--- src/rtl/fft_sequencer.sv ---
// fft_sequencer: address/control sequencer for an in-place radix-2 DIT FFT over bit-reversed RAM.
// Optional FFT_SEQ_HOLD_EN adds a 'hold' input that stalls the READ state.
`default_nettype none

module fft_sequencer #(
  parameter int N      = 32,
  parameter int BF_LAT = 2,
  parameter int LOGN   = $clog2(N)
) (
  input  logic            clk,
  input  logic            rst,
  input  logic            start,
  output logic [LOGN-1:0] address1,
  output logic [LOGN-1:0] address2,
  output logic            sel,
  output logic            wr_en,
  output logic            bf_en,
  output logic [LOGN-2:0] tw_idx,
  output logic [LOGN-1:0] stage,
  output logic            busy,
  output logic            done
`ifdef FFT_SEQ_HOLD_EN
  ,
  input  logic            hold
`endif
);

  typedef enum logic [2:0] {IDLE, READ, WAIT, WRITE, DONE} state_t;

  localparam logic [LOGN-2:0] K_LAST     = '1;
  localparam logic [LOGN-1:0] STAGE_LAST = LOGN'(LOGN - 1);
  localparam logic [2:0]      WAIT_LAST  = 3'(BF_LAT - 1);

  state_t          state, state_nx;
  logic [LOGN-2:0] k;
  logic [LOGN-1:0] stage_cnt;
  logic [2:0]      wait_cnt;
  logic            read_hold;
  logic            last_bfly;

`ifdef FFT_SEQ_HOLD_EN
  assign read_hold = hold;
`else
  assign read_hold = 1'b0;
`endif

  assign last_bfly = (k == K_LAST) && (stage_cnt == STAGE_LAST);

  always_comb begin
    state_nx = state;
    case (state)
      IDLE:    if (start) state_nx = READ;
      READ:    if (!read_hold) state_nx = WAIT;
      WAIT:    if (wait_cnt == WAIT_LAST) state_nx = WRITE;
      WRITE:   state_nx = last_bfly ? DONE : READ;
      DONE:    state_nx = IDLE;
      default: state_nx = IDLE;
    endcase
  end

  always_comb begin
    sel   = ((state == READ) && !read_hold) || (state == WRITE);
    wr_en = (state == WRITE);
    bf_en = (state == WAIT) && (wait_cnt == 3'd0);
    busy  = (state == READ) || (state == WAIT) || (state == WRITE);
    done  = (state == DONE);
  end

  always_ff @(posedge clk or posedge rst) begin
    if (rst) begin
      state     <= IDLE;
      k         <= '0;
      stage_cnt <= '0;
      wait_cnt  <= '0;
    end else begin
      state    <= state_nx;
      wait_cnt <= (state == WAIT) ? wait_cnt + 3'd1 : 3'd0;
      if (state == WRITE) begin
        if (k == K_LAST) begin
          k         <= '0;
          stage_cnt <= (stage_cnt == STAGE_LAST) ? '0 : stage_cnt + LOGN'(1);
        end else begin
          k <= k + (LOGN-1)'(1);
        end
      end
    end
  end

  // address1 is k with a zero bit inserted at position 'stage'; address2 sets that bit.
  logic [LOGN-1:0] kx, span, low_mask, pos, top, tw_full;

  always_comb begin
    kx       = {1'b0, k};
    span     = LOGN'(1) << stage_cnt;
    low_mask = span - LOGN'(1);
    pos      = kx & low_mask;
    top      = ((kx & ~low_mask) << 1) | pos;
    tw_full  = pos << (STAGE_LAST - stage_cnt);
    address1 = busy ? top : '0;
    address2 = busy ? (top | span) : '0;
    tw_idx   = busy ? tw_full[LOGN-2:0] : '0;
    stage    = busy ? stage_cnt : '0;
  end

endmodule

`default_nettype wire

--- config.mk ---
export PLATFORM = asap7
export DESIGN_NAME = fft_sequencer
export DESIGN_NICKNAME = d
export VERILOG_FILES = /design/src/rtl/fft_sequencer.sv
export SDC_FILE = /design/constraint.sdc
export NUM_CORES = 1
export LEC_CHECK = 0
export BUFFER_PORTS_ARGS = -buffer_cell BUFx4_ASAP7_75t_R
export CAP_MARGIN = 20
export CORE_UTILIZATION = 55
export CORNER = BC
export CTS_CLUSTER_DIAMETER = 20
export CTS_CLUSTER_SIZE = 28
export DETAILED_ROUTE_END_ITERATION = 16
export PLACE_DENSITY_LB_ADDON = 0.05
export REMOVE_ABC_BUFFERS = 1
export SETUP_SLACK_MARGIN = 15.0
export SLEW_MARGIN = 20
export SYNTH_ARGS = -nofsm -noshare
export SYNTH_HDL_FRONTEND = slang
export SYNTH_SLANG_ARGS = --single-unit
--- constraint.sdc ---
# times in ps, capacitances in fF
create_clock -name clk -period 246 [get_ports clk]
set_input_delay 36.9 -clock clk [delete_from_list [all_inputs] [get_ports clk]]
set_output_delay 36.9 -clock clk [all_outputs]
set_load 1 [all_outputs]
--- asap7_excerpts/config.mk ---
# Some lines of asap7/config.mk
# The design's config.mk overrides what is set with ?=.
export DONT_USE_CELLS          = *x1p*_ASAP7* *xp*_ASAP7*
export DONT_USE_CELLS          += SDF* ICG*
export PLACE_DENSITY ?= 0.60
export MIN_ROUTING_LAYER       ?= M2
export MIN_CLK_ROUTING_LAYER   ?= M4
export MAX_ROUTING_LAYER       ?= M7
--- asap7_excerpts/tech.lef ---
# Some lines of asap7/lef/asap7_tech_1x_201209.lef
LAYER M1
  TYPE ROUTING ;
  DIRECTION VERTICAL ;
  PITCH 0.036 ;
  WIDTH 0.018 ;
END M1
LAYER M2
  TYPE ROUTING ;
  DIRECTION HORIZONTAL ;
  WIDTH 0.018 ;
  PITCH 0.045 0.036 ;
END M2
LAYER M3
  TYPE ROUTING ;
  DIRECTION VERTICAL ;
  PITCH 0.036 ;
  WIDTH 0.018 ;
END M3
LAYER M4
  TYPE ROUTING ;
  DIRECTION HORIZONTAL ;
  PITCH 0.048 ;
  WIDTH 0.024 ;
END M4
LAYER M5
  TYPE ROUTING ;
  DIRECTION VERTICAL ;
  PITCH 0.048 ;
  WIDTH 0.024 ;
END M5
LAYER M6
  TYPE ROUTING ;
  DIRECTION HORIZONTAL ;
  PITCH 0.064 ;
  WIDTH 0.032 ;
END M6
LAYER M7
  TYPE ROUTING ;
  DIRECTION VERTICAL ;
  PITCH 0.064 ;
  WIDTH 0.032 ;
  TYPE ROUTING ;
  DIRECTION VERTICAL ;
END M7
# Some lines of asap7/lef/asap7sc7p5t_28_R_1x_220121a.lef
SITE asap7sc7p5t
  CLASS CORE ;
  SIZE 0.054 BY 0.270 ;
END asap7sc7p5t
--- asap7_excerpts/setRC.tcl ---
# Some lines of asap7/setRC.tcl
# Resistance in kohm and capacitance in fF, per um of wire. Final timing uses extracted values instead.
set_layer_rc -layer M2 -resistance 4.62311E-02 -capacitance 1.84542E-01
set_layer_rc -layer M3 -resistance 3.63251E-02 -capacitance 1.53955E-01
set_layer_rc -layer M4 -resistance 2.03083E-02 -capacitance 1.89434E-01
set_layer_rc -layer M5 -resistance 1.93005E-02 -capacitance 1.71593E-01
set_layer_rc -layer M6 -resistance 1.18619E-02 -capacitance 1.76146E-01
set_layer_rc -layer M7 -resistance 1.25311E-02 -capacitance 1.47030E-01
set_wire_rc -signal -resistance 3.23151E-02 -capacitance 1.73323E-01
set_wire_rc -clock -resistance 5.13971E-02 -capacitance 1.44549E-01
--- asap7_excerpts/cells.lib ---
/* Parts of the Liberty data used for synthesis and timing (excerpt, values as in the source). It
   holds, for a selection of cell families, the type with the most total area after synthesis (run
   1). It also covers part of the worst setup path after synthesis (run 1). Delay tables are given
   for some arcs of that path. Further tables are examples, with their first few index points only.
   Units and nominal conditions, the same in each file, are given once. Other cells, attributes and
   tables are omitted. */
/* asap7/lib/NLDM/asap7sc7p5t_INVBUF_RVT_FF_nldm_220122.lib.gz */
library (asap7sc7p5t_INVBUF_RVT_FF_nldm_211120) {
  delay_model : table_lookup;
  capacitive_load_unit (1,ff);
  leakage_power_unit : "1pW";
  time_unit : "1ps";
  voltage_unit : "1V";
  input_threshold_pct_fall : 50;
  input_threshold_pct_rise : 50;
  nom_temperature : 0;
  nom_voltage : 0.77;
  output_threshold_pct_fall : 50;
  output_threshold_pct_rise : 50;
  slew_lower_threshold_pct_fall : 10;
  slew_lower_threshold_pct_rise : 10;
  slew_upper_threshold_pct_fall : 90;
  slew_upper_threshold_pct_rise : 90;
  operating_conditions (PVT_0P77V_0C) {
    process : 1;
    temperature : 0;
    voltage : 0.77;
  }
  lu_table_template (delay_template_7x7_x1) {
    variable_1 : input_net_transition;
    variable_2 : total_output_net_capacitance;
  }
  cell (INVx3_ASAP7_75t_R) {
    area : 0.0729;
    pin (Y) {
      direction : output;
      function : "!A";
      max_capacitance : 92.16;
      timing () {
        related_pin : "A";
        timing_sense : negative_unate;
        timing_type : combinational;
        cell_rise (delay_template_7x7_x1) {
          index_1 ("5, 10, 20, 40, 80, 160, 320");
          index_2 ("1.44, 2.88, 5.76, 11.52, 23.04, 46.08, 92.16");
          values ( \
            "4.33433, 5.65107, 8.23892, 13.3623, 23.5217, 43.7981, 84.3737", \
            "5.52383, 7.24391, 9.95335, 15.153, 25.1597, 45.4934, 86.1484", \
            "7.22276, 9.47072, 13.0249, 18.538, 28.7518, 48.9035, 89.4119", \
            "9.57215, 12.661, 17.4437, 24.6843, 35.7871, 55.9873, 96.3347", \
            "12.9264, 17.0005, 23.4641, 32.9358, 47.7739, 70.1984, 110.854", \
            "17.9092, 23.2924, 31.8372, 44.9038, 64.3855, 94.2093, 139.247", \
            "25.3584, 32.4478, 43.6872, 61.1956, 87.5443, 127.245, 186.824" \
          );
        }
      }
    }
    pin (A) {
      direction : input;
      capacitance : 1.95945;
    }
  }
}
/* asap7/lib/NLDM/asap7sc7p5t_SIMPLE_RVT_FF_nldm_211120.lib.gz */
library (asap7sc7p5t_SIMPLE_RVT_FF_nldm_250407) {
  lu_table_template (delay_template_7x7) {
    variable_1 : input_net_transition;
    variable_2 : total_output_net_capacitance;
  }
  cell (AND2x2_ASAP7_75t_R) {
    area : 0.08748;
    cell_leakage_power : 91.3895;
    leakage_power () {
      value : 91.3895;
    }
    pin (Y) {
      direction : output;
      function : "(A * B)";
      max_capacitance : 92.16;
    }
    pin (A) {
      direction : input;
      capacitance : 0.565527;
    }
    pin (B) {
      direction : input;
      capacitance : 0.577011;
    }
  }
  cell (AND5x1_ASAP7_75t_R) {
    area : 0.11664;
    pin (Y) {
      direction : output;
      function : "(A * B * C * D * E)";
      max_capacitance : 368.64;
      timing () {
        related_pin : "E";
        timing_sense : positive_unate;
        timing_type : combinational;
        cell_rise (delay_template_7x7) {
          index_1 ("5, 10, 20, 40, 80, 160, 320");
          index_2 ("5.76, 11.52, 23.04, 46.08, 92.16, 184.32, 368.64");
          values ( \
            "43.2578, 59.1709, 89.6439, 150.047, 270.696, 511.982, 994.54", \
            "43.8972, 59.8088, 90.289, 150.695, 271.353, 512.637, 995.199", \
            "44.9093, 60.8201, 91.3055, 151.713, 272.375, 513.65, 996.222", \
            "46.409, 62.3741, 92.8587, 153.265, 273.958, 515.273, 997.767", \
            "48.3382, 64.4848, 95.0437, 155.468, 276.129, 517.412, 999.794", \
            "50.8556, 67.048, 97.7565, 158.387, 279.02, 520.261, 1002.79", \
            "53.7411, 70.4502, 101.435, 162.136, 283.054, 524.286, 1006.66" \
          );
        }
      }
    }
    pin (A) {
      direction : input;
      capacitance : 0.565781;
    }
    pin (B) {
      direction : input;
      capacitance : 0.521039;
    }
    pin (C) {
      direction : input;
      capacitance : 0.519626;
    }
    pin (D) {
      direction : input;
      capacitance : 0.519304;
    }
    pin (E) {
      direction : input;
      capacitance : 0.560405;
    }
  }
  cell (XNOR2x2_ASAP7_75t_R) {
    area : 0.16038;
    cell_leakage_power : 154.365;
    leakage_power () {
      value : 154.365;
    }
    pin (Y) {
      direction : output;
      function : "(A * B) + (!A * !B)";
      max_capacitance : 92.16;
    }
    pin (A) {
      direction : input;
      capacitance : 1.08224;
    }
    pin (B) {
      direction : input;
      capacitance : 1.01434;
    }
  }
}
/* asap7/lib/NLDM/asap7sc7p5t_SEQ_RVT_FF_nldm_220123.lib */
library (asap7sc7p5t_SEQ_RVT_FF_nldm_220123) {
  power_lut_template (passive_power_template_7x1) {
    variable_1 : input_transition_time;
  }
  cell (DFFASRHQNx1_ASAP7_75t_R) {
    area : 0.37908;
    leakage_power () {
      value : 190.671;
    }
    pin (QN) {
      direction : output;
      function : "IQN";
      max_capacitance : 46.08;
    }
    pin (CLK) {
      direction : input;
      capacitance : 0.503152;
      internal_power () {
        when : "(!D * !RESETN * !SETN * !QN)";
        rise_power (passive_power_template_7x1) {
          index_1 ("5, 10, 20");
          values ( \
            "0.3345, 0.32966, 0.324972" \
          );
        }
      }
    }
    pin (D) {
      direction : input;
      capacitance : 0.623429;
    }
    pin (RESETN) {
      direction : input;
      capacitance : 0.802909;
    }
    pin (SETN) {
      direction : input;
      capacitance : 1.16446;
    }
    ff (IQN,IQNN) {
      clear : "!SETN";
      clocked_on : "CLK";
      next_state : "!D";
      preset : "!RESETN";
    }
  }
}
Yosys cells after proc, flatten, opt, wreduce, memory -nomap -nowiden
Cells that the tools add are included.
{"block": "totals", "regBits": 15, "output_inout_bits": 24, "word_cells": 45, "input_bits": 3}
{"block": "op_classes", "n_bitwise": 5, "n_shift": 2, "n_mux": 11, "n_addsub": 5, "eq_ne": 9, "reduce_logical": 9}
{"operator": "5-bit two-way mux", "n": 4}
{"operator": "3-bit two-way mux", "n": 4}
{"operator": "3-bit one-hot mux with 4 select lines", "n": 1}
{"operator": "5-bit bitwise OR", "n": 2}
{"operator": "4-bit two-way mux", "n": 2}
{"operator": "3-bit by 1-bit == test with 1-bit output (second input constant)", "n": 2}
{"operator": "3-bit by 2-bit == test with 1-bit output (second input constant)", "n": 2}
{"operator": "3-bit zero test", "n": 2}
{"operator": "5-bit by 1-bit adder with 5-bit output (second input constant)", "n": 1}
{"operator": "4-bit by 5-bit bitwise AND with 5-bit output", "n": 1}
{"operator": "5-bit by 3-bit == test with 1-bit output (second input constant)", "n": 1}
{"operator": "1-bit by 5-bit << shifter with 5-bit output (first input constant)", "n": 1}
{"operator": "5-bit by 5-bit << shifter with 4-bit output", "n": 1}
{"operator": "3-bit by 5-bit subtractor with 5-bit output (first input constant)", "n": 1}
{"operator": "5-bit by 1-bit subtractor with 5-bit output (second input constant)", "n": 1}
{"operator": "4-bit by 1-bit adder with 4-bit output (second input constant)", "n": 1}
{"operator": "4-bit bitwise AND", "n": 1}
{"operator": "4-bit == test (second input constant)", "n": 1}
{"operator": "2-bit inequality test (second input constant)", "n": 2}
{"operator": "4-bit NOT", "n": 1}
{"operator": "2-bit AND reduction", "n": 2}
{"operator": "3-bit by 1-bit adder with 3-bit output (second input constant)", "n": 1}
{"operator": "3-bit == test (second input constant)", "n": 1}
{"operator": "1-bit logical OR", "n": 3}
{"operator": "1-bit logical AND", "n": 2}

Depth between registers and ports, before layout
Gate-level depths: netlist (run 1).
{"block": "logic_depth", "depth_word": 7, "ltp_mapped": 6}

Worst setup path after synthesis (run 1)
No wires, ideal clock.
{"block": "synth_path", "kind": "register to output", "startpoint": "register state[1]", "endpoint": "output port tw_idx[2]", "required_ps": 209.1, "setup_slack_ps": 45.7, "arrival_time_ps": 163.4, "stages_incl_launch_ff": 6, "path_cell_list": "DFFASRHQNx1 -> NAND2x1 -> NAND2x2 -> INVx3 -> AND5x1 -> OR3x1"}
{"block": "synth_between", "elab_chain_cells": 4, "word_cells_on_any_way": 6, "classes_between": "eq/ne: 3; mux: 1; reduce/logical: 2"}
{"element": "from (decl)", "line": "34", "text": "state_t state, state_nx;"}
{"element": "from (signal assigned)", "line": "76", "text": "state <= state_nx;"}
{"element": "3-bit by 1-bit == test with 1-bit output or 3-bit by 2-bit == test with 1-bit output (tied branches)", "line": "65", "text": "busy = (state == READ) || (state == WAIT) || (state == WRITE);"}
{"element": "1-bit logical OR", "line": "65"}
{"element": "1-bit logical OR (*)", "line": "65"}
{"element": "via busy", "line": "20", "text": "output logic busy,"}
{"element": "4-bit two-way mux (*)", "line": "101", "text": "tw_idx = busy ? tw_full[LOGN-2:0] : '0;"}
{"element": "to (decl)", "line": "18", "text": "output logic [LOGN-2:0] tw_idx,"}
The timed path passes the listed nets; every way through them passes the cells marked *.

Worst setup path in the final report (run 1)
{"block": "layout_path", "startpoint": "register state[0]", "endpoint": "output port tw_idx[2]"}
{"block": "layout_between", "elab_chain_cells": 4, "word_cells_on_any_way": 6, "classes_between": "eq/ne: 3; mux: 1; reduce/logical: 2"}
{"element": "3-bit by 1-bit == test with 1-bit output or 3-bit by 2-bit == test with 1-bit output (tied branches)", "line": "65"}
{"element": "1-bit logical OR", "line": "65"}
{"element": "1-bit logical OR (*)", "line": "65"}
{"element": "4-bit two-way mux (*)", "line": "101"}
Every way passes the cells marked *; elsewhere a longest branch is shown, timed or not.

Cells and area after synthesis (run 1), for the excerpt's cell types
{"cell_type": "DFFASRHQNx1", "n": 15, "area_um2": 5.686}
{"cell_type": "AND2x2", "n": 13, "area_um2": 1.137}
{"cell_type": "XNOR2x2", "n": 7, "area_um2": 1.123}
{"cell_type": "AND5x1", "n": 4, "area_um2": 0.467}
{"cell_type": "INVx3", "n": 1, "area_um2": 0.073}
{"cell_type": "other types (24)", "n": 99, "area_um2": 9.229}
{"cell_type": "total", "n": 139, "area_um2": 17.715}

Slew, load and delay along the worst setup path after synthesis (run 1)
No wires, ideal clock.
{"block": "synth_path_start", "kind": "register to output", "launch_clk_at_ps": 0.0}
{"cell_type": "DFFASRHQNx1", "arc": "CLK to QN", "edges": "rise to fall", "input_slew_ps": 0.0, "load_cap_fF": 4.07, "arc_delay_ps": 49.2}
{"cell_type": "NAND2x1", "arc": "B to Y", "edges": "fall to rise", "input_slew_ps": 32.5, "load_cap_fF": 7.64, "arc_delay_ps": 34.3}
{"cell_type": "NAND2x2", "arc": "B to Y", "edges": "rise to fall", "input_slew_ps": 50.8, "load_cap_fF": 7.20, "arc_delay_ps": 20.9}
{"cell_type": "INVx3", "arc": "A to Y", "edges": "fall to rise", "input_slew_ps": 28.3, "load_cap_fF": 5.69, "arc_delay_ps": 14.7}
{"cell_type": "AND5x1", "arc": "E to Y", "edges": "rise to rise", "input_slew_ps": 18.1, "load_cap_fF": 0.63, "arc_delay_ps": 30.6}
{"cell_type": "OR3x1", "arc": "C to Y", "edges": "rise to rise", "input_slew_ps": 12.1, "load_cap_fF": 1.00, "arc_delay_ps": 13.7}
{"block": "synth_path_end", "arrival_time_ps": 163.4, "required_ps": 209.1, "setup_slack_ps": 45.7}

==> results by group, run 1 <==
Setup path
  – Crit path max fanout: 7
  – Reg2reg start: state[2]
  – Crit-path max cell delay: 46 ps
  – Setup crit start: state[0]
  – R2r setup slk: 46 ps
  – Buf/Inv on CP: 2
  – Crit path max-delay family: simple AND/OR/NAND/NOR gates
  – Worst Setup Start Kind: register
  – WS Path Type: register to output port
  – Crit-path slowest cell: DFFASRHQNx1
  – Critical-path cell list: NAND2x1 > BUFx3 > AND5x1 > OA211x2 > OR3x1 > BUFx4f
  – Crit path required time: 209 ps
  – CP Data Arrival Time: 203 ps
  – CP endpoint kind: output port

Floorplanning
  – Rows: 20
  – Die Y: 7.68 µm
  – Die Area: 58.9 µm²
  – I/O Pins: 27
  – Starting density of the core: 58.4%
  – Core area: 30.3 µm²
  – Die W: around 7.7 µm

STA
  – Slew Viols, Final: 0
  – Final Cycle Share: ~100%
  – F_max: ~4200 MHz
  – Actual slew at the worst max-slew pin: 91.7 ps
  – Clock Skews: 2.79 ps
  – Final Critical Period: 240 ps
  – Rel. slew slack: 71.3%
  – Final hold slack: 26.4 ps
  – Unrepaired setup endpoints after global routing: yes
  – Setup_tns: 0 ps
  – Setup Viol. Count Final: 0
  – Final Hold Vio Count: 0

Power and ir drop
  – Pwr/cell area: 28700 nW/µm²
  – Max VDD drop: between 0.01 and 0.015 V
  – P_leak: 18.0 nW

Worst hold path
  – Hold Path Class: input pin to async pin

CTS
  – Htree depth: 1
  – Inserted Clock Buffers: 3
  – CTS tree: built
  – Root Driver: BUFx2
  – CTS Buffer Depth: 2
  – Clock transition at the registers of the reported paths: 20 ps
  – Clock sinks: 15
  – Hold_buf cts: 0
  – Clock latency on the worst-skew pair: 33 ps

Drt
  – Routed via count: 1639
  – Routed WL per cell: 1.80 µm
  – Routed Antenna Nets: 0
  – Iter 0 DRT Violations: 22
  – WL final: around 450 µm
  – DR DRC count: 0
  – Drt first pass iters: 4
  – Via/cell ratio: 6.61

Synth
  – Syn Area/Cell: roughly 0.13 µm²
  – Most area-hungry cell type in the Yosys netlist: DFFASRHQNx1
  – Sequential share of the synthesized area: 32.1%
  – Top cell type's share of synthesized area: roughly 32%
  – Number of distinct library cells after synthesis: 29
  – Mapped Area: 17.7 µm²
  – Syn Inst Count: about 140
  – Synth top area cells: DFFASRHQNx1 32%, AND2x2 6.4%, AND3x1 6.4%, XNOR2x2 6.3%, OA21x2 4.6%
  – Flops & latches, synth: 15
  – Ys Warns: 1

GRT
  – Largest net degree at the start of global routing: 16
  – Global route overflow: 0
  – Overall Global Routing Usage: 8.81%
  – Vias in the first global route: 1401
  – First-pass GRT wire length: 664 µm

Layout
  – Finished Cell Area: 25.3 µm²
  – N_diodes: 0
  – Commonest non-fill, non-tap cell in the layout: BUFx3
  – Fraction of layout instances using a drive strength above 1: between 50% and 60%
  – Nets: between 200 and 250
  – Core Util, Final: 83.3%
  – Commonest non-fill, non-tap cells in the layout: 30 x BUFx3, 20 x BUFx4, 15 x DFFASRHQNx1, 15 x TIEHIx1, 13 x INVx1
  – Synth-to-Final Area Change: 42.5%

Place
  – Post-DP HPWL: between 200 and 300 µm
  – PortBufs: 26
  – Placed cell areas: 22.1 µm²
  – Global placer's final weighted congestion: 0.521

Run status
  – Status: completed

Job
  – Max Cap Viol: 0
state kept, by name (all words and copies together), names as in the netlist:
register and cells:
k 4, stage_cnt 5, state 3, wait_cnt 3
power breakdown:
part	leakage [nW]	switching, mW	total [mW]	internal, mW
clock	0.174	0.0296	0.0513	0.0217
combinational	16.2	0.219	0.526	0.307
sequential	1.63	0.0312	0.149	0.118
total	18.0	0.280	0.726	0.446
path summary, 6_finish.rpt:
path / to / cells past startpoint
worst max-delay path: tw_idx[2] / 6
worst min-delay path: stage_cnt[0] / 2
worst max register to register: stage_cnt[0] / 7
worst min register to register: k[3] / 1
max in group asynchronous: k[0] / 2
min in group clk: state[0] / 3
per-stage QoR:
step,setup WS [ps],power (mW),cells
2_1_floorplan,37.6,0.467,144
3_3_place_gp,24.8,0.627,219
3_5_place_dp,24.0,0.632,219
4_1_cts,9.24,0.705,242
5_1_grt,1.39,0.750,248
6_report,5.73,0.726,248
routing by layer:
| metal | track usage, % | up-vias | wire length (µm) |
|---|---|---|---|
| M7 | 0 | - | 0 |
| M6 | 0 | 0 | 0 |
| M5 | 2.16 | 0 | 11 |
| M4 | 2.83 | 11 | 50 |
| M3 | 18.6 | 121 | 228 |
| M2 | 19.1 | 906 | 158 |
| M1 | - | 601 | - |
logic make-up (layout without fill, tap and decap cells):
| group | Yosys count | in the layout | synth area share, % |
|---|---|---|---|
| buf+inv | 23 | 78 | 8.23 |
| other cells | 1 | 15 | 0.247 |
| xor+xnor | 11 | 11 | 9.96 |
| simple gates | 59 | 59 | 31.2 |
| compound gates | 30 | 30 | 18.3 |
| flops | 15 | 15 | 32.1 |
synthesized netlist by cell type:
master / instances
NAND2x1: 6
OAI21x1: 4
DFFASRHQNx1: 15
TIEHIx1: 1
OR3x1: 6
NOR2x1: 7
INVx3: 1
OR4x1: 4
AO21x1: 8
AND3x1: 13
NAND2x2: 1
OR2x2: 1
NAND3x1: 1
OA21x2: 8
BUFx6f: 2
OR5x1: 1
XOR2x2: 4
AND2x2: 13
AOI21x1: 2
AND5x1: 4
BUFx2: 6
AO32x1: 2
OAI22x1: 1
OA211x2: 4
BUFx3: 1
XNOR2x2: 7
AOI211x1: 1
INVx1: 13
AND4x1: 2
what timing repair did:
action | 4_1_cts | 5_1_grt
pin swaps | 7 | 13
setup buffers | 19 | 6
setup endpoints to repair | 11 | 8
gates resized for setup | 3 | 10
final cells by class:
| cell class | instances | area (µm²) |
|---|---|---|
| Multi-Input combinational cell | 100 | 10.9 |
| Fill cell | 143 | 5.07 |
| Timing Repair Buffer | 60 | 5.95 |
| Clock buffer | 4 | 0.292 |
| Tie cell | 15 | 0.656 |
| Sequential cell | 15 | 5.69 |
| Tap cell | 40 | 1.17 |
| Inverter | 14 | 0.642 |
No activity file was read; power rests on OpenSTA's default activity.
==> run 2, diff against run 1 <==
==> constraint.sdc (replaced) <==
# times in ps, capacitances in fF
create_clock -name clk -period 246 [get_ports clk]
set_input_delay 36.9 -clock clk [delete_from_list [all_inputs] [get_ports clk]]
set_output_delay 36.9 -clock clk [all_outputs]
set_load 5 [all_outputs]
==> run 2 against run 1 <==
Effect of this change: via count decreased by 6.2%; non-clock buffer count decreased by 1; clock-buffer cell count unchanged; setup slack got worse by 4.4 ps; sequential cell count unchanged; clock skew decreased by 0.47 ps; utilization increased by 1.5 points; register-to-register slack improved by 8 ps; largest power group unchanged; highest routed layer unchanged.
==> results by group, run 2 (same netlist as run 1, synthesis figures left out) <==
Layout
  – Max FFs per register: 5
  – Nets: 211
  – Commonest non-fill, non-tap cells in the layout: 29 x BUFx3, 16 x BUFx4, 15 x DFFASRHQNx1, 15 x TIEHIx1, 12 x AND2x2
  – Fraction of layout instances using a drive strength above 1: 53.1%
  – Largest regs: stage_cnt x5, k x4
  – Post-Layout Cell Count: 247
  – Commonest non-fill, non-tap cell in the layout: BUFx3
  – Top reg by flops: stage_cnt
  – Core Util, Final: a little over four fifths
  – Synth-to-Final Area Change: 45.2%
  – Fillcell total: between 100 and 150
  – N_diodes: 0
  – Finished Cell Area: 25.7 µm²

Drt
  – DR DRC count: 0
  – Routed via count: 1538
  – Drt first pass iters: 4
  – Via/cell ratio: 6.23
  – Iter 0 DRT Violations: 42
  – Routed Antenna Nets: 0
  – Routed WL per cell: 1.69 µm
  – WL final: 418 µm

Place
  – Dpl ws: 26.4 ps
  – Inst Count DP: 223
  – Global placer's final weighted congestion: 0.518
  – Post-DP HPWL: 289 µm
  – PortBufs: 26
  – Placed cell areas: 22.5 µm²

Setup path
  – CP endpoint kind: output port
  – Crit path required time: approximately 210 ps
  – Worst Setup Start Kind: register
  – Critical-path cell list: BUFx6f > AOI211x1 > OA21x2 > OA211x2 > OR3x1 > BUFx6f
  – Crit-path slowest cell: DFFASRHQNx1
  – Crit path max-delay family: flip-flops
  – Crit-path max cell delay: 58 ps
  – CP Data Arrival Time: 208 ps
  – WS Path Type: register to output port
  – Most used cell along the critical path: BUFx6f
  – Buf/Inv on CP: 2
  – Crit path max fanout: 7

CTS
  – Clock transition at the registers of the reported paths: 19 ps
  – Clock sinks: 15
  – Clock latency on the worst-skew pair: 32 ps
  – Inserted Clock Buffers: 3
  – Htree depth: 1
  – CTS Buffer Depth: 2
  – CTS tree: built
  – Root Driver: BUFx2

Power and ir drop
  – Max VDD drop: 0.0209 V
  – Final Total Pwr: about 0.86 mW
  – P_leak: 18.7 nW
  – Pwr/cell area: 33400 nW/µm²

GRT
  – Vias in the first global route: roughly 1400
  – Overall Global Routing Usage: 8.46%
  – Global route overflow: 0
  – Largest net degree at the start of global routing: 16
  – First-pass GRT wire length: 646 µm

STA
  – Final Cycle Share: 99.5%
  – Setup Viol. Count Final: 0
  – Final Hold Vio Count: 0
  – Setup_tns: 0 ps
  – Final hold slack: 27.9 ps
  – Rel. slew slack: between 70% and 80%
  – PnR worst setup slack: 1.31 ps
  – Actual slew at the worst max-slew pin: 89.8 ps
  – Clock Skews: approximately 2.3 ps
  – F_max: 4090 MHz
  – Unrepaired setup endpoints after global routing: yes
  – Slew Viols, Final: 0
  – Final Critical Period: between 200 and 250 ps

Job
  – Max Cap Viol: 0

Floorplanning
  – Die Y: 7.68 µm
  – Die W: 7.68 µm
  – Starting density of the core: 58.4%
  – I/O Pins: 27
  – Die Area: approximately 59 µm²
  – Core area: 30.3 µm²
  – Rows: 20

Run status
  – Status: completed

Worst hold path
  – Hold Path Class: input pin to async pin
run 2: power breakdown:
part / leakage [nW] / internal, mW / total, mW / switching [mW]
sequential: 1.63 / 0.118 / 0.155 / 0.0373
combinational: 16.9 / 0.338 / 0.654 / 0.316
clock: 0.174 / 0.0217 / 0.0505 / 0.0289
total: 18.7 / 0.478 / 0.860 / 0.382
run 2: worst paths after layout:
check | cells past startpoint | to | startpoint | slack (ps)
max in group asynchronous | 2 | k[1] | rst | 202
min reg2reg | 1 | k[2] | k[2] | 56
min | 2 | wait_cnt[0] | rst | 28
max reg2reg | 5 | stage_cnt[0] | k[1] | 54
min in group clk | 3 | state[0] | start | 48
max | 6 | tw_idx[2] | stage_cnt[1] | 1
run 2: timing repair:
action                     in CTS  in global routing
hold buffers                    0                  0
gates cloned                    0                  0
pin swaps                      11                  7
setup buffers                  15                  5
setup endpoints to repair      12                 11
gates resized for setup        21                 12
run 2: cell type report:
type	instances	area [µm²]	share of cell area (%)
sequential	15	5.69	22.1
clock buffer	4	0.292	1.13
multi-input combinational	100	11.2	43.4
tie	15	0.656	2.55
timing repair buffer	59	6.09	23.7
inverter	14	0.671	2.61
tap	40	1.17	4.54
run 2: per-layer routing:
metal  vias up  wire length (µm)  part of all wire [%]  track usage, %
M1         600                 -                     -               -
M2         799               147                    35            19.2
M3         125               209                    50            17.0
M4          14                53                    13            3.25
M5           0                 7                   1.7            1.80
M6           0                 0                     0               0
M7           -                 0                     0               0
==> run 3, diff against run 2 <==
--- a/config.mk
+++ b/config.mk
@@ -15,7 +15,7 @@
 export PLACE_DENSITY_LB_ADDON = 0.05
 export REMOVE_ABC_BUFFERS = 1
 export SETUP_SLACK_MARGIN = 15.0
-export SLEW_MARGIN = 20
+export SLEW_MARGIN = 40
 export SYNTH_ARGS = -nofsm -noshare
 export SYNTH_HDL_FRONTEND = slang
 export SYNTH_SLANG_ARGS = --single-unit
==> constraint.sdc (replaced) <==
# times in ps, capacitances in fF
create_clock -name clk -period 245 [get_ports clk]
set_input_delay 36.75 -clock clk [delete_from_list [all_inputs] [get_ports clk]]
set_output_delay 36.75 -clock clk [all_outputs]
set_load 5 [all_outputs]
==> run 3 against run 2 <==
Effect of this change: clock-buffer cell count did not move; non-clock buffer count grew 5; first-iteration DRC count decreased by 52%; critical path type unchanged; critical path depth is 1 higher; sequential cell count is the same; global-route usage rose by 0.78 points; die area is the same; hold slack got worse by 0.51 ps.
==> results by group, run 3 (same netlist as run 1, synthesis figures left out) <==
Layout
  – Commonest non-fill, non-tap cell in the layout: BUFx3
  – Core Util, Final: approximately nine tenths
  – Max FFs per register: 5
  – Top reg by flops: stage_cnt
  – Fraction of layout instances using a drive strength above 1: a little under three fifths
  – Register Area: 5.69 µm²
  – Nets: 216
  – N_diodes: 0
  – Area of the multi-input gates: 11.5 µm²
  – Finished Cell Area: 26.9 µm²
  – Commonest non-fill, non-tap cells in the layout: 31 x BUFx3, 17 x BUFx4, 15 x DFFASRHQNx1, 15 x TIEHIx1, 14 x BUFx6f
  – Largest regs: stage_cnt x5, k x4
  – Fillcell total: 117
  – Synth-to-Final Area Change: 51.8%
  – Post-Layout Cell Count: around 250

Floorplanning
  – Die Area: 58.9 µm²
  – Die W: ~7.7 µm
  – I/O Pins: 27
  – Rows: 20
  – Die Y: 7.68 µm
  – Starting density of the core: 58.4%
  – Core area: 30.3 µm²

CTS
  – Clock sinks: 15
  – Inserted Clock Buffers: 3
  – CTS Buffer Depth: 2
  – CTS tree: built
  – Hold_buf cts: 0
  – Root Driver: BUFx2
  – Clock transition at the registers of the reported paths: between 20 and 25 ps
  – Clock latency on the worst-skew pair: 33 ps
  – Htree depth: 1

GRT
  – Global route overflow: 0
  – Largest net degree at the start of global routing: 16
  – First-pass GRT wire length: around 700 µm
  – Vias in the first global route: 1521
  – Overall Global Routing Usage: 9.24%

Place
  – Inst Count DP: 223
  – Post-DP HPWL: approximately 280 µm
  – Placed cell areas: 22.5 µm²
  – PortBufs: 26
  – Global placer's final weighted congestion: 0.529

Setup path
  – Crit path max fanout: 6
  – Worst reg2reg endpoint: stage_cnt[0]
  – R2r setup slk: 49 ps
  – CP endpoint kind: output port
  – Reg2reg start: k[1]
  – Crit path required time: roughly 210 ps
  – Worst Setup Start Kind: register
  – CP Data Arrival Time: between 200 and 250 ps
  – R2R depth: 5
  – WS Path Type: register to output port

Power and ir drop
  – Pwr/cell area: 33800 nW/µm²
  – Final Total Pwr: 0.909 mW
  – P_leak: just over 20 nW
  – Max VDD drop: 0.0237 V

Drt
  – Drt first pass iters: 2
  – Routed via count: 1619
  – DR DRC count: 0
  – Routed WL per cell: ~1.8 µm
  – WL final: 455 µm
  – Via/cell ratio: around 6.4
  – Routed Antenna Nets: 0
  – Iter 0 DRT Violations: 20

STA
  – Unrepaired setup endpoints after global routing: yes
  – Final Hold Vio Count: 0
  – Final Critical Period: 240 ps
  – Clock Skews: 3.51 ps
  – Setup Viol. Count Final: 0
  – Actual slew at the worst max-slew pin: 94.9 ps
  – F_max: 4160 MHz
  – Slew Viols, Final: 0
  – Rel. slew slack: 70.3%
  – Setup_tns: 0 ps
  – Final Cycle Share: 98.1%

Run status
  – Status: completed

Worst hold path
  – Hold Path Class: input pin to async pin

Job
  – Max Cap Viol: 0
-- run 3: cell count changes in the layout (fill, tap and decap cells not counted) --
cell,before,now
NAND2x2,2,5
NAND2x1,5,2
BUFx2,4,3
BUFx6f,10,14
BUFx3,29,31
BUFx12,0,1
NAND3x2,0,1
INVx1,11,10
AND2x2,12,11
AND2x4,1,2
INVx2,2,3
BUFx4,16,17
NAND3x1,1,0
BUFx4f,4,2
-- run 3: area by class of cell --
type / instances / share of cell area (%)
clock buffer: 4 / 1.68
inverter: 14 / 2.55
multi-input combinational: 100 / 42.8
sequential: 15 / 21.1
tap: 40 / 4.34
tie: 15 / 2.44
timing repair buffer: 64 / 25.0
-- run 3: how the worst max path moves through the flow --
stage	startpoint	endpoint	slack, ps	cells past startpoint
floorplan	state[0]	tw_idx[2]	21	5
global placement	stage_cnt[3]	tw_idx[2]	32	6
detailed placement	stage_cnt[4]	tw_idx[1]	30	6
CTS	stage_cnt[1]	tw_idx[1]	9	6
global route	stage_cnt[3]	tw_idx[2]	1	7
finish	stage_cnt[3]	tw_idx[2]	5	7
-- run 3: critical path: stages (launching register included) --
cell and delay [ps]:
DFFASRHQNx1 47, BUFx6f 19, BUFx6f 15, AND4x1 12, OA21x2 17, OA211x2 21
OR3x1 23, BUFx6f 15
-- run 3: what timing repair did --
item	4_1_cts	5_1_grt
pin swaps	11	6
resized for setup	29	14
endpoints found under the setup margin	9	9
setup buffers	21	4
gates cloned	0	0
endpoints found under the hold margin	0	0
-- run 3: power breakdown --
group	leakage (nW)	switching [mW]	internal [mW]
Sequential	1.63	0.0353	0.118
Combinational	18.4	0.328	0.352
Clock	0.359	0.0319	0.0440
-- run 3: through the flow --
| stage | worst slack, ps | hold WS [ps] |
|---|---|---|
| floorplan | 20.9 | 42.3 |
| global placement | 31.5 | 54.7 |
| detailed placement | 30.0 | 54.8 |
| CTS | 9.13 | 27.7 |
| global route | 1.06 | 27.2 |
| finish | 4.68 | 27.4 |
-- run 3: layer usage --
metal,wire (µm),GRT usage (%),up-vias
M7,0,0,-
M6,0,0,0
M1,-,-,610
M4,53,2.83,15
M5,12,2.09,0
M2,159,20.3,874
M3,230,19.6,120
